==> src/rtl/alu_pkg.sv <==
// rtl/alu_pkg.sv - carry-in select encodings shared by the ALU datapath
package alu_pkg;

    typedef logic [1:0] carry_sel_t;

    localparam carry_sel_t CSEL_ZERO  = 2'b00;
    localparam carry_sel_t CSEL_ONE   = 2'b01;
    localparam carry_sel_t CSEL_FLAG  = 2'b10;
    localparam carry_sel_t CSEL_NFLAG = 2'b11;

    // NFLAG is the borrow form used by subtract-with-carry.
    function automatic logic resolveCin(carry_sel_t sel, logic carryFlag);
        logic cin;
        case (sel)
            CSEL_ZERO: cin = 1'b0;
            CSEL_ONE:  cin = 1'b1;
            CSEL_FLAG: cin = carryFlag;
            default:   cin = ~carryFlag;
        endcase
        return cin;
    endfunction

endpackage

==> src/rtl/adder_seg.sv <==
// rtl/adder_seg.sv - combinational SEG-bit adder slice with carry in/out
module adder_seg #(
    parameter int SEG = 4
) (
    input  logic [SEG-1:0] a,
    input  logic [SEG-1:0] b,
    input  logic           cin,
    output logic [SEG-1:0] sum,
    output logic           cout
);

    assign {cout, sum} = {1'b0, a} + {1'b0, b} + {{SEG{1'b0}}, cin};

endmodule

==> src/rtl/adder_pipe.sv <==
// rtl/adder_pipe.sv - segmented pipelined adder with C/Z/V/N flags and valid/ready handshakes
module adder_pipe
    import alu_pkg::*;
#(
    parameter int WIDTH = 8,
    parameter int SEG   = 4
) (
    input  logic             clk,
    input  logic             rst,
    input  logic             in_valid,
    output logic             in_ready,
    input  logic [WIDTH-1:0] lhs,
    input  logic [WIDTH-1:0] rhs,
    input  logic [1:0]       carry_sel,
    input  logic             carry_flag,
    output logic             out_valid,
    input  logic             out_ready,
    output logic [WIDTH-1:0] sum,
    output logic             carry_out,
    output logic             zero,
    output logic             overflow,
    output logic             negative
);

    localparam int STAGES = WIDTH / SEG;
    localparam int MSB    = WIDTH - 1;

    if (WIDTH < 2) begin : gBadWidth
        $error("adder_pipe: WIDTH must be at least 2");
    end
    if (WIDTH % SEG != 0) begin : gBadSeg
        $error("adder_pipe: WIDTH must be a multiple of SEG");
    end

    // Stage registers: operands travel forward whole, sum fills in one segment per stage.
    logic             vldR    [STAGES];
    logic [WIDTH-1:0] lhsR    [STAGES];
    logic [WIDTH-1:0] rhsR    [STAGES];
    logic [WIDTH-1:0] sumR    [STAGES];
    logic             cyR     [STAGES];
    logic             zeroR;
    logic             ovfR;
    logic             negR;

    // Values presented to the adder slice of each stage.
    logic             stVld   [STAGES];
    logic [WIDTH-1:0] stLhs   [STAGES];
    logic [WIDTH-1:0] stRhs   [STAGES];
    logic [WIDTH-1:0] stSum   [STAGES];
    logic             stCin   [STAGES];
    logic [WIDTH-1:0] nextSum [STAGES];
    logic             segCout [STAGES];

    logic             advance;
    logic [WIDTH-1:0] fullSum;
    logic             zeroNext;
    logic             ovfNext;
    logic             negNext;

    assign advance  = !out_valid || out_ready;
    assign in_ready = !rst && advance;

    for (genvar k = 0; k < STAGES; k++) begin : gStage
        logic [SEG-1:0]   segSum;
        logic [WIDTH-1:0] merged;

        if (k == 0) begin : gHead
            assign stVld[k] = in_valid;
            assign stLhs[k] = lhs;
            assign stRhs[k] = rhs;
            assign stSum[k] = '0;
            assign stCin[k] = resolveCin(carry_sel, carry_flag);
        end else begin : gBody
            assign stVld[k] = vldR[k-1];
            assign stLhs[k] = lhsR[k-1];
            assign stRhs[k] = rhsR[k-1];
            assign stSum[k] = sumR[k-1];
            assign stCin[k] = cyR[k-1];
        end

        adder_seg #(
            .SEG (SEG)
        ) uSeg (
            .a    (stLhs[k][k*SEG +: SEG]),
            .b    (stRhs[k][k*SEG +: SEG]),
            .cin  (stCin[k]),
            .sum  (segSum),
            .cout (segCout[k])
        );

        always_comb begin
            merged = stSum[k];
            merged[k*SEG +: SEG] = segSum;
        end

        assign nextSum[k] = merged;
    end

    // Flags come from the completed sum of the last stage and are registered alongside it.
    assign fullSum  = nextSum[STAGES-1];
    assign zeroNext = (fullSum == '0);
    assign negNext  = fullSum[MSB];
    assign ovfNext  = (stLhs[STAGES-1][MSB] == stRhs[STAGES-1][MSB]) &&
                      (fullSum[MSB] != stLhs[STAGES-1][MSB]);

    always_ff @(posedge clk) begin
        if (rst) begin
            for (int k = 0; k < STAGES; k++) begin
                vldR[k] <= 1'b0;
                lhsR[k] <= '0;
                rhsR[k] <= '0;
                sumR[k] <= '0;
                cyR[k]  <= 1'b0;
            end
            zeroR <= 1'b0;
            ovfR  <= 1'b0;
            negR  <= 1'b0;
        end else if (advance) begin
            for (int k = 0; k < STAGES; k++) begin
                vldR[k] <= stVld[k];
                lhsR[k] <= stLhs[k];
                rhsR[k] <= stRhs[k];
                sumR[k] <= nextSum[k];
                cyR[k]  <= segCout[k];
            end
            zeroR <= zeroNext;
            ovfR  <= ovfNext;
            negR  <= negNext;
        end
    end

    assign out_valid = vldR[STAGES-1];
    assign sum       = sumR[STAGES-1];
    assign carry_out = cyR[STAGES-1];
    assign zero      = zeroR;
    assign overflow  = ovfR;
    assign negative  = negR;

endmodule

==> config.mk <==
export PLATFORM = ihp-sg13g2
export DESIGN_NAME = adder_pipe
export DESIGN_NICKNAME = d
export VERILOG_FILES = /design/src/rtl/alu_pkg.sv /design/src/rtl/adder_seg.sv /design/src/rtl/adder_pipe.sv
export SDC_FILE = /design/constraint.sdc
export NUM_CORES = 1
export LEC_CHECK = 0
export BUFFER_PORTS_ARGS = -buffer_cell sg13g2_buf_2
export CAP_MARGIN = 30
export CORE_MARGIN = 35
export CORE_UTILIZATION = 54
export CTS_CLUSTER_SIZE = 5
export DETAILED_ROUTE_END_ITERATION = 7
export PLACE_DENSITY = 0.81
export SYNTH_ARGS = -nofsm -noshare
export SYNTH_HDL_FRONTEND = slang
export SYNTH_SLANG_ARGS = --single-unit
==> constraint.sdc <==
create_clock -name clk -period 1.49 [get_ports clk]
set_clock_uncertainty 0.2 [all_clocks]
set_input_delay 0.298 -clock clk [delete_from_list [all_inputs] [get_ports clk]]
set_output_delay 0.298 -clock clk [all_outputs]
set_load 0.01 [all_outputs]
==> results of run 1 <==
==> per-stage QoR <==
stage / cell area, um^2 / TNS [ns] / hold WS, ns
after floorplan: 2770 / 0 / 0.0638
after global placement: 3120 / 0 / 0.0730
after detailed placement: 3120 / 0 / 0.0802
after CTS: 3180 / 0 / 0.00576
after global routing: 3200 / -0.00881 / 0.0460
final: 3200 / 0 / 0.0725
==> cell families after synthesis <==
| kind of cell | synth area share |
|---|---|
| and+or+nand+nor | 0.158 |
| DFF | 0.514 |
| muxes | 0.0141 |
| AOI/OAI and AO/OA | 0.149 |
| buffers and inverters | 0.0726 |
| other | 0.00282 |
| xor gates and xnor gates | 0.0902 |
==> synth_stat cells <==
library cell  instances  share of area
nand2b_1              4          0.014
inv_1                25          0.053
or3_1                 1         0.0049
nor2_1               10          0.028
xor2_1                5          0.028
nand3_1               6          0.021
and2_1                2         0.0070
buf_4                 2          0.011
a21oi_2               1         0.0056
nand2_1              14          0.039
or2_1                 2         0.0070
o21ai_1              10          0.035
buf_1                 3         0.0085
dfrbpq_1             27           0.51
and3_1                1         0.0049
nor3_1                4          0.014
a221oi_1              2          0.011
a22oi_1              18          0.076
a21oi_1               6          0.021
tiehi                 1         0.0028
nor4_1                3          0.013
or2_2                 1         0.0042
xnor2_1              11          0.062
mux2_1                2          0.014
==> final timing paths <==
| check | to | slack [ns] |
|---|---|---|
| worst max-delay path | negative | 0.1 |
| worst min-delay path | lhsR[0][5] | 0.07 |
| worst max register to register | negative | 0.1 |
| worst min register to register | sumR[0][13] | 0.10 |
==> sequential cells by signal, summed over array words and instances (netlist names) <==
register,cells
sumR,12
overflow,1
vldR,2
zero,1
cyR,2
negative,1
rhsR,4
lhsR,4
==> per-layer routing <==
metal / global-route usage / part of all wire
Metal5: 0 / 0
Metal4: 0 / 0.026
Metal3: 0.0528 / 0.39
Metal2: 0.0984 / 0.58
==> critical path: stages, from the launching register on <==
cell and delay [ns]:
dfrbpq_1 0.23, o21ai_1 0.17, nand3_1 0.14, o21ai_1 0.13, a21oi_2 0.14, xnor2_1 0.14, o21ai_1 0.10
==> power breakdown <==
part           total (uW)  switching (uW)  internal [uW]
clock                 214             145           69.6
combinational         199             105           94.5
sequential           1070            29.0           1050
total                1490             278           1210
==> layout make-up <==
type	count	area (um^2)	area share
inverters	25	136	0.0425
clock inverters	1	5.44	0.00170
repair buffers	47	434	0.136
clock buffers	5	45.4	0.0142
flip-flops and latches	27	1320	0.414
tie cells	27	196	0.0613
multi-input cells	103	1060	0.331
==> repair_timing <==
item	4_1_cts	5_1_grt
setup endpoints to repair	0	1
hold endpoints to repair	0	1
setup buffers	0	1
hold buffers	0	1
==> cells in the final DEF (no fill, tap or decap), types with 3 or more instances in the layout <==
cell	n
tiehi	27
a21oi_1	6
o21ai_1	10
nor3_1	4
nand2b_1	4
xnor2_1	11
nor2_1	10
inv_1	26
dfrbpq_1	27
a22oi_1	18
buf_1	8
nand2_1	14
xor2_1	5
nor4_1	3
buf_2	42
nand3_1	6
==> run summary, run 1 <==
outcome - complete, no violations
start point of the critical path - cyR[0][0]
I/O Buffers - 36
post-synthesis instance total - 161
CP required - 1.37 ns
crit path DAT - 1.27 ns
Initial Util - 0.584
largest net degree at the start of global routing - 9
first-pass GRT wire length - 7.96 mm
Synth-to-Final Area Change - 24.2%
Max Clock Freq - 0.719 GHz
Metal4 WL - 135 um
Tap Count - 0
HP Start - lhs[5]
Num CTS Buffers - 5
post-DR wirelength/cell - 22.3 um
crit start category - flip-flop
number of max-fanout violations in the final report - 0
vias in the first global route - 1217
CTS tree - built
Pleak - 0.0891 uW
number of synthesis warnings - 1
Max VDD drop - 3.40 mV
first drt pass iteration count - 4
Design Power - 1490 uW
Final Hold Viols - 0
Final min period - 1.39 ns
Antenna Nets Post-Route - 0
# rows - 17
max-slew violation count - 0
antenna cell count - 0
CTS clock-pin slew for the worst setup and hold paths - 0.08 ns
Yosys reg bits - 27
actual slew at the worst max-slew pin - 0.230 ns
max-cap violations - 0
post-cts gate resize count - 0
worst-path maximum fanout - 4
Min-Delay Path Class - in -> reg
clk buf depth - 2
initial antenna violation count - 0
Root Driver - buf_2
CP Capture Type - flip-flop
power per cell area - 465 nW/um^2
htree depth - 2
# placed instances - 227
vias per std cell - 5.17
Clock Latency Late Sink - 0.21 ns
GRT Resource Usage Total - 0.0366
Core Box Area - 4410 um^2
syn avg cell area - 16.0 um^2
IO Count - 37
residual DRC count - 0
PnR worst setup slack - 0.0989 ns
final WL - 5.23 mm
die width - 139 um
Hold Path Depth - 3
GRT overflow - 0
Metal2 WL - 3.04 mm
Die Ht - 139 um
Tcrit/Tclk final - 0.934
WS Path Type - reg -> reg
DR vias - 1216
area of the die - 19300 um^2
post-place setup slack - 0.0401 ns
1st-iter DRT viols - 77
HPWL Detailed - 4.55 mm
Num Clock Sinks - 27
final cell count without fillers - 235
Seq/Total Area, Yosys - 0.514
reg2reg start - cyR[0][0]
Metal3 wire len - 2.05 mm
nets@finish - 259
fraction of layout cells with a size suffix above 1 - 0.191
gp weighted congestion - 0.497
Layout Utilization - 0.725
Synth cell types - 24
Setup Viol. Count Final - 0
worst-case reg-to-reg path depth - 6
Rel. slew slack - 0.908
Filler cells - 227
Netlist Area Pre-Place - 2580 um^2
No activity file was read; power rests on OpenSTA's default activity.
==> run 2: changes to the inputs <==
- CORE_MARGIN: 35 -> not set
==> run 2 against run 1 <==
First-iteration DRC count increased by 29%. Via count up 6.9%. Critical path type unchanged. Largest power group unchanged. Register-to-register slack about the same. Utilization unchanged.
==> run summary, run 2 (synthesis gave the netlist of run 1 again) <==
P_int - 1210 uW (about the same)
Num CTS Buffers - 5 (unchanged)
switch share - 0.188 (+0.00147)
CP required - 1.37 ns (about the same)
worst-path maximum fanout - 4 (unchanged)
# rows - 17 (unchanged)
Tap Count - 0 (unchanged)
Antenna Nets Post-Route - 0 (unchanged)
Initial Util - 0.584 (unchanged)
CP max-delay cell - dfrbpq_1
Seq. cell area - 1320 um^2 (unchanged)
area of the die - 10800 um^2 (-44%)
htree depth - 2 (unchanged)
Flop pwr share - 0.721 (about the same)
Setup Viol. Count Final - 0 (unchanged)
max-cap violations - 0 (unchanged)
max-slew violation count - 0 (unchanged)
Max Clock Freq - 0.725 GHz (+0.88%)
post-place setup slack - -0.0177 ns (-0.0578 ns)
commonest cells after routing, fill and taps aside - buf_2 (43), dfrbpq_1 (27), tiehi (27)
DR vias - 1300 (+6.9%)
CP Capture Type - flip-flop
actual slew at the worst max-slew pin - 0.238 ns (+0.00884 ns)
# placed instances - 227 (unchanged)
Most common cell on crit path - o21ai_1
CTS tree - built
I/O Buffers - 36 (unchanged)
worst-path cell chain - o21ai_1 > nand3_1 > o21ai_1 > a21oi_2 > xnor2_1 > o21ai_1
Pleak - 0.0899 uW (+0.92%)
Synth-to-Final Area Change - 24.2% (unchanged)
first drt pass iteration count - 4 (unchanged)
CP bufs+invs - 0 (unchanged)
gp weighted congestion - 0.508 (+2.2%)
nets@finish - 261 (+0.77%)
post-DR wirelength/cell - 20.8 um (-6.7%)
1st-iter DRT viols - 99 (+29%)
outcome - complete, no violations
antenna cell count - 0 (unchanged)
PnR worst setup slack - 0.111 ns (+0.0122 ns)
die width - 104 um (-25%)
residual DRC count - 0 (unchanged)
Root Driver - buf_2
GRT Resource Usage Total - 0.0687 (+0.0321)
Filler cells - 217 (-4.4%)
Die Ht - 104 um (-25%)
Final Hold Viols - 0 (unchanged)
max FFs per register - 12 (unchanged)
largest net degree at the start of global routing - 9 (unchanged)
vias per std cell - 5.49 (+6.0%)
clk buf depth - 2 (unchanged)
Total Neg Setup Slack - 0 ns (unchanged)
Max stage delay on crit path - 0.23 ns (about the same)
post-cts gate resize count - 0 (unchanged)
Final min period - 1.38 ns (-0.0122 ns)
number of max-fanout violations in the final report - 0 (unchanged)
Num Clock Sinks - 27 (unchanged)
final cell count without fillers - 237 (+0.85%)
crit path DAT - 1.26 ns (about the same)
crit start category - flip-flop
GRT overflow - 0 (unchanged)
NetSw - 281 uW (+0.98%)
fraction of layout cells with a size suffix above 1 - 0.190 (-0.00162)
Biggest register - sumR
WS Path Type - reg -> reg
Top Registers - sumR (12), lhsR (4), rhsR (4)
Tcrit/Tclk final - 0.925 (-0.00815)
IO Count - 37 (unchanged)
Clock Power Share - 0.144 (about the same)
Rel. slew slack - 0.905 (-0.00352)
Min-Delay Path Class - in -> reg
Layout Utilization - 0.725 (unchanged)
commonest non-fill, non-tap cell in the layout - buf_2
initial antenna violation count - 0 (unchanged)
power per cell area - 466 nW/um^2 (+0.19%)
Design Power - 1490 uW (+0.19%)
delay-heaviest family, CP - compound AO/OA/AOI/OAI gates
final WL - 4.92 mm (-5.9%)
Clock Latency Late Sink - 0.21 ns (about the same)
vias in the first global route - 1319 (+8.4%)
Multi-input gate area - 1060 um^2 (unchanged)
first-pass GRT wire length - 8.16 mm (+2.5%)
reg2reg setup slack - 0.11 ns (about the same)
Max VDD drop - 6.63 mV (+95%)
Combinational Power Share - 0.135 (about the same)
HPWL Detailed - 4.06 mm (-11%)
Core Box Area - 4410 um^2 (unchanged)
CTS clock-pin slew for the worst setup and hold paths - 0.08 ns (about the same)
-- run 2: changes by cell type in the layout (fill, tap and decap cells not counted), sizes merged --
cell and delta:
buf +2
-- run 2: routing by layer --
layer,vias to the layer above,wire length [um],track usage
Metal2,563,2780,0.196
Metal4,0,298,0.00361
Metal1,685,-,-
Metal5,-,0,0
Metal3,52,1840,0.0899
-- run 2: cell type report --
| type | instances | share of cell area |
|---|---|---|
| flip-flops and latches | 27 | 0.414 |
| clock inverters | 1 | 0.00170 |
| clock buffers | 5 | 0.0142 |
| multi-input cells | 103 | 0.331 |
| repair buffers | 49 | 0.136 |
| tie cells | 27 | 0.0613 |
| inverters | 25 | 0.0425 |
-- run 2: through the flow --
step	area [um^2]	hold slack [ns]
detailed placement	3110	0.0765
finish	3200	0.0695
CTS	3180	0.0659
global route	3200	0.0535
global placement	3110	0.0725
floorplan	2770	0.0638
-- run 2: final timing paths --
| kind | to | start | depth (start not counted) |
|---|---|---|---|
| worst max-delay path | negative | rhsR[0][4] | 6 |
| worst min-delay path | vldR[0][0] | in_valid | 3 |
| worst max register to register | negative | rhsR[0][4] | 6 |
| worst min register to register | sumR[0][15] | sumR[0][15] | 2 |
-- run 2: worst reg2reg max path, delay by kind of cell (launching register included) --
family                    cells  stage delay, ns
and+or+nand+nor               1            0.14
DFF                           1            0.23
xor gates and xnor gates      1            0.14
AOI/OAI and AO/OA             4            0.54
-- run 2: power by group through the flow --
stage,clock network [uW],registers [uW],logic [uW]
global route,249,1080,229
CTS,221,1070,199
global placement,0,1090,185
floorplan,0,1090,117
finish,214,1070,202
detailed placement,0,1100,196
-- run 2: timing repair --
item,4_1_cts,5_1_grt
hold endpoints to repair,1,0
hold buffers,1,0
setup buffers,0,3
endpoints found under the setup margin,0,3
==> run 3: changes to the inputs <==
--- a/config.mk
+++ b/config.mk
@@ -8,3 +8,3 @@
 export BUFFER_PORTS_ARGS = -buffer_cell sg13g2_buf_2
-export CAP_MARGIN = 30
+export CAP_MARGIN = 20
 export CORE_UTILIZATION = 54
==> constraint.sdc (replaced) <==
create_clock -name clk -period 1.49 [get_ports clk]
set_clock_uncertainty 0.2 [all_clocks]
set_input_delay 0.0745 -clock clk [delete_from_list [all_inputs] [get_ports clk]]
set_output_delay 0.0745 -clock clk [all_outputs]
set_load 0.01 [all_outputs]
==> run 3 against run 2 <==
Cell count grew 7.2%. Utilization is 7.6 points higher. Largest power group unchanged. Critical endpoint unchanged. Highest routed layer is now Metal5. Hold slack better by 0.0024 ns.
==> run summary, run 3 (synthesis gave the netlist of run 1 again) <==
htree depth - 2 (unchanged)
Pleak - 0.0818 uW (-9.0%)
Setup Viol. Count Final - 0 (unchanged)
Initial Util - 0.584 (unchanged)
1st-iter DRT viols - 74 (-25%)
vias per std cell - 5.28 (-3.7%)
max FFs per register - 12 (unchanged)
# placed instances - 227 (unchanged)
I/O Buffers - 36 (unchanged)
Max VDD drop - 2.39 mV (-64%)
final cell count without fillers - 254 (+7.2%)
Combinational Power Share - 0.156 (+0.021)
crit path DAT - 1.22 ns (-0.04 ns)
post-DR wirelength/cell - 19.5 um (-6.1%)
Num CTS Buffers - 5 (unchanged)
Final Hold Viols - 0 (unchanged)
area of the die - 10800 um^2 (unchanged)
commonest cells after routing, fill and taps aside - buf_2 (41), dfrbpq_1 (27), tiehi (27)
Synth-to-Final Area Change - 37.2%
Rel. slew slack - 0.830 (-0.0751)
# rows - 17 (unchanged)
largest net degree at the start of global routing - 9 (unchanged)
gp weighted congestion - 0.508 (-0.14%)
GRT Resource Usage Total - 0.0699 (+0.00116)
number of max-fanout violations in the final report - 0 (unchanged)
first-pass GRT wire length - 8.46 mm (+3.6%)
DR vias - 1342 (+3.2%)
IO Count - 37 (unchanged)
final WL - 4.95 mm (+0.63%)
Root Driver - buf_2
fraction of layout cells with a size suffix above 1 - 0.181 (-0.00877)
setup bufs post-CTS - 0 (unchanged)
Min-Delay Path Class - in -> reg
actual slew at the worst max-slew pin - 0.427 ns (+0.188 ns)
Die Ht - 104 um (unchanged)
clk buf depth - 2 (unchanged)
vias in the first global route - 1408 (+6.7%)
reg2reg start - rhsR[0][4]
power per cell area - 430 nW/um^2 (-7.7%)
Tcrit/Tclk final - 0.906 (-0.0190)
switch share - 0.182 (-0.00605)
antenna cell count - 0 (unchanged)
Top Registers - sumR (12), lhsR (4), rhsR (4)
P_int - 1240 uW (+2.7%)
WS Path Type - reg -> reg
residual DRC count - 0 (unchanged)
CP Capture Type - flip-flop
outcome - complete, no violations
RSZ-0062 raised after global routing - no
die width - 104 um (unchanged)
Final min period - 1.35 ns (-0.0282 ns)
crit start category - flip-flop
Total Neg Setup Slack - 0 ns (unchanged)
Flop pwr share - 0.708 (-0.013)
GRT overflow - 0 (unchanged)
reg2reg setup slack - 0.14 ns (+0.03 ns)
Biggest register - sumR
first drt pass iteration count - 4 (unchanged)
nets@finish - 278 (+6.5%)
max-slew violation count - 0 (unchanged)
Clock Latency Late Sink - 0.20 ns (about the same)
Clock Power Share - 0.136 (-0.008)
HP Start - carry_sel[0]
initial antenna violation count - 0 (unchanged)
commonest non-fill, non-tap cell in the layout - buf_2
Antenna Nets Post-Route - 0 (unchanged)
HPWL Detailed - 3.82 mm (-5.8%)
CP required - 1.36 ns (about the same)
max-cap violations - 0 (unchanged)
start point of the critical path - rhsR[0][4]
Num Clock Sinks - 27 (unchanged)
worst-path maximum fanout - 4 (unchanged)
Core Box Area - 4410 um^2 (unchanged)
Tap Count - 0 (unchanged)
CTS tree - built
CTS clock-pin slew for the worst setup and hold paths - 0.07 ns (about the same)
NetSw - 277 uW (-1.3%)
Max Clock Freq - 0.740 GHz (+2.1%)
## run 3: cell type report
class | count | area (um^2)
Multi-Input combinational cell | 103 | 1060
Fill cell | 178 | 876
Clock buffer | 5 | 45.4
Tie cell | 27 | 196
Inverter | 25 | 138
Clock inverter | 1 | 5.44
Sequential cell | 27 | 1320
Timing Repair Buffer | 66 | 767
## run 3: through the flow
step / setup slack, ns / hold slack (ns) / total power (uW) / utilization / instance area [um^2]
after CTS: 0.0886 / 0.0581 / 1530 / 0.801 / 3530
final: 0.139 / 0.0719 / 1520 / 0.801 / 3530
after global routing: 0.00781 / 0.0896 / 1580 / 0.801 / 3530
after global placement: 0.236 / -0.000414 / 1280 / 0.712 / 3140
after detailed placement: 0.181 / 0.00692 / 1290 / 0.712 / 3140
after floorplan: 0.278 / -0.0728 / 1210 / - / 2770
## run 3: path summary, 6_finish.rpt
check | end | cells after the start
worst max-delay path | negative | 6
worst min-delay path | sumR[0][0] | 5
worst max register to register | negative | 6
worst min register to register | sumR[0][13] | 2
## run 3: metal layers
metal   wire [um]  global-route usage  part of all wire  vias to the layer above
Metal1          -                   -                 -                      721
Metal2       2930               0.198              0.59                      583
Metal3       1800              0.0919              0.36                       36
Metal4        201             0.00406             0.041                        2
Metal5         23                   0            0.0046                        -
## run 3: what timing repair did
item	CTS	global route
hold buffers	21	0
setup endpoints to repair	0	1
resized for setup	0	1
hold endpoints to repair	15	0
## run 3: power groups by stage
stage               Sequential [uW]  Combinational, uW  Clock (uW)
floorplan                      1090                117           0
global placement               1090                187           0
detailed placement             1100                196           0
CTS                            1080                235         217
global route                   1080                266         237
finish                         1080                237         207
## run 3: critical path, cell delays in order, from the launching register on
cell	delay [ns]
dfrbpq_1	0.23
o21ai_1	0.16
nand3_1	0.14
o21ai_1	0.14
a21oi_2	0.14
xnor2_1	0.13
o21ai_1	0.10
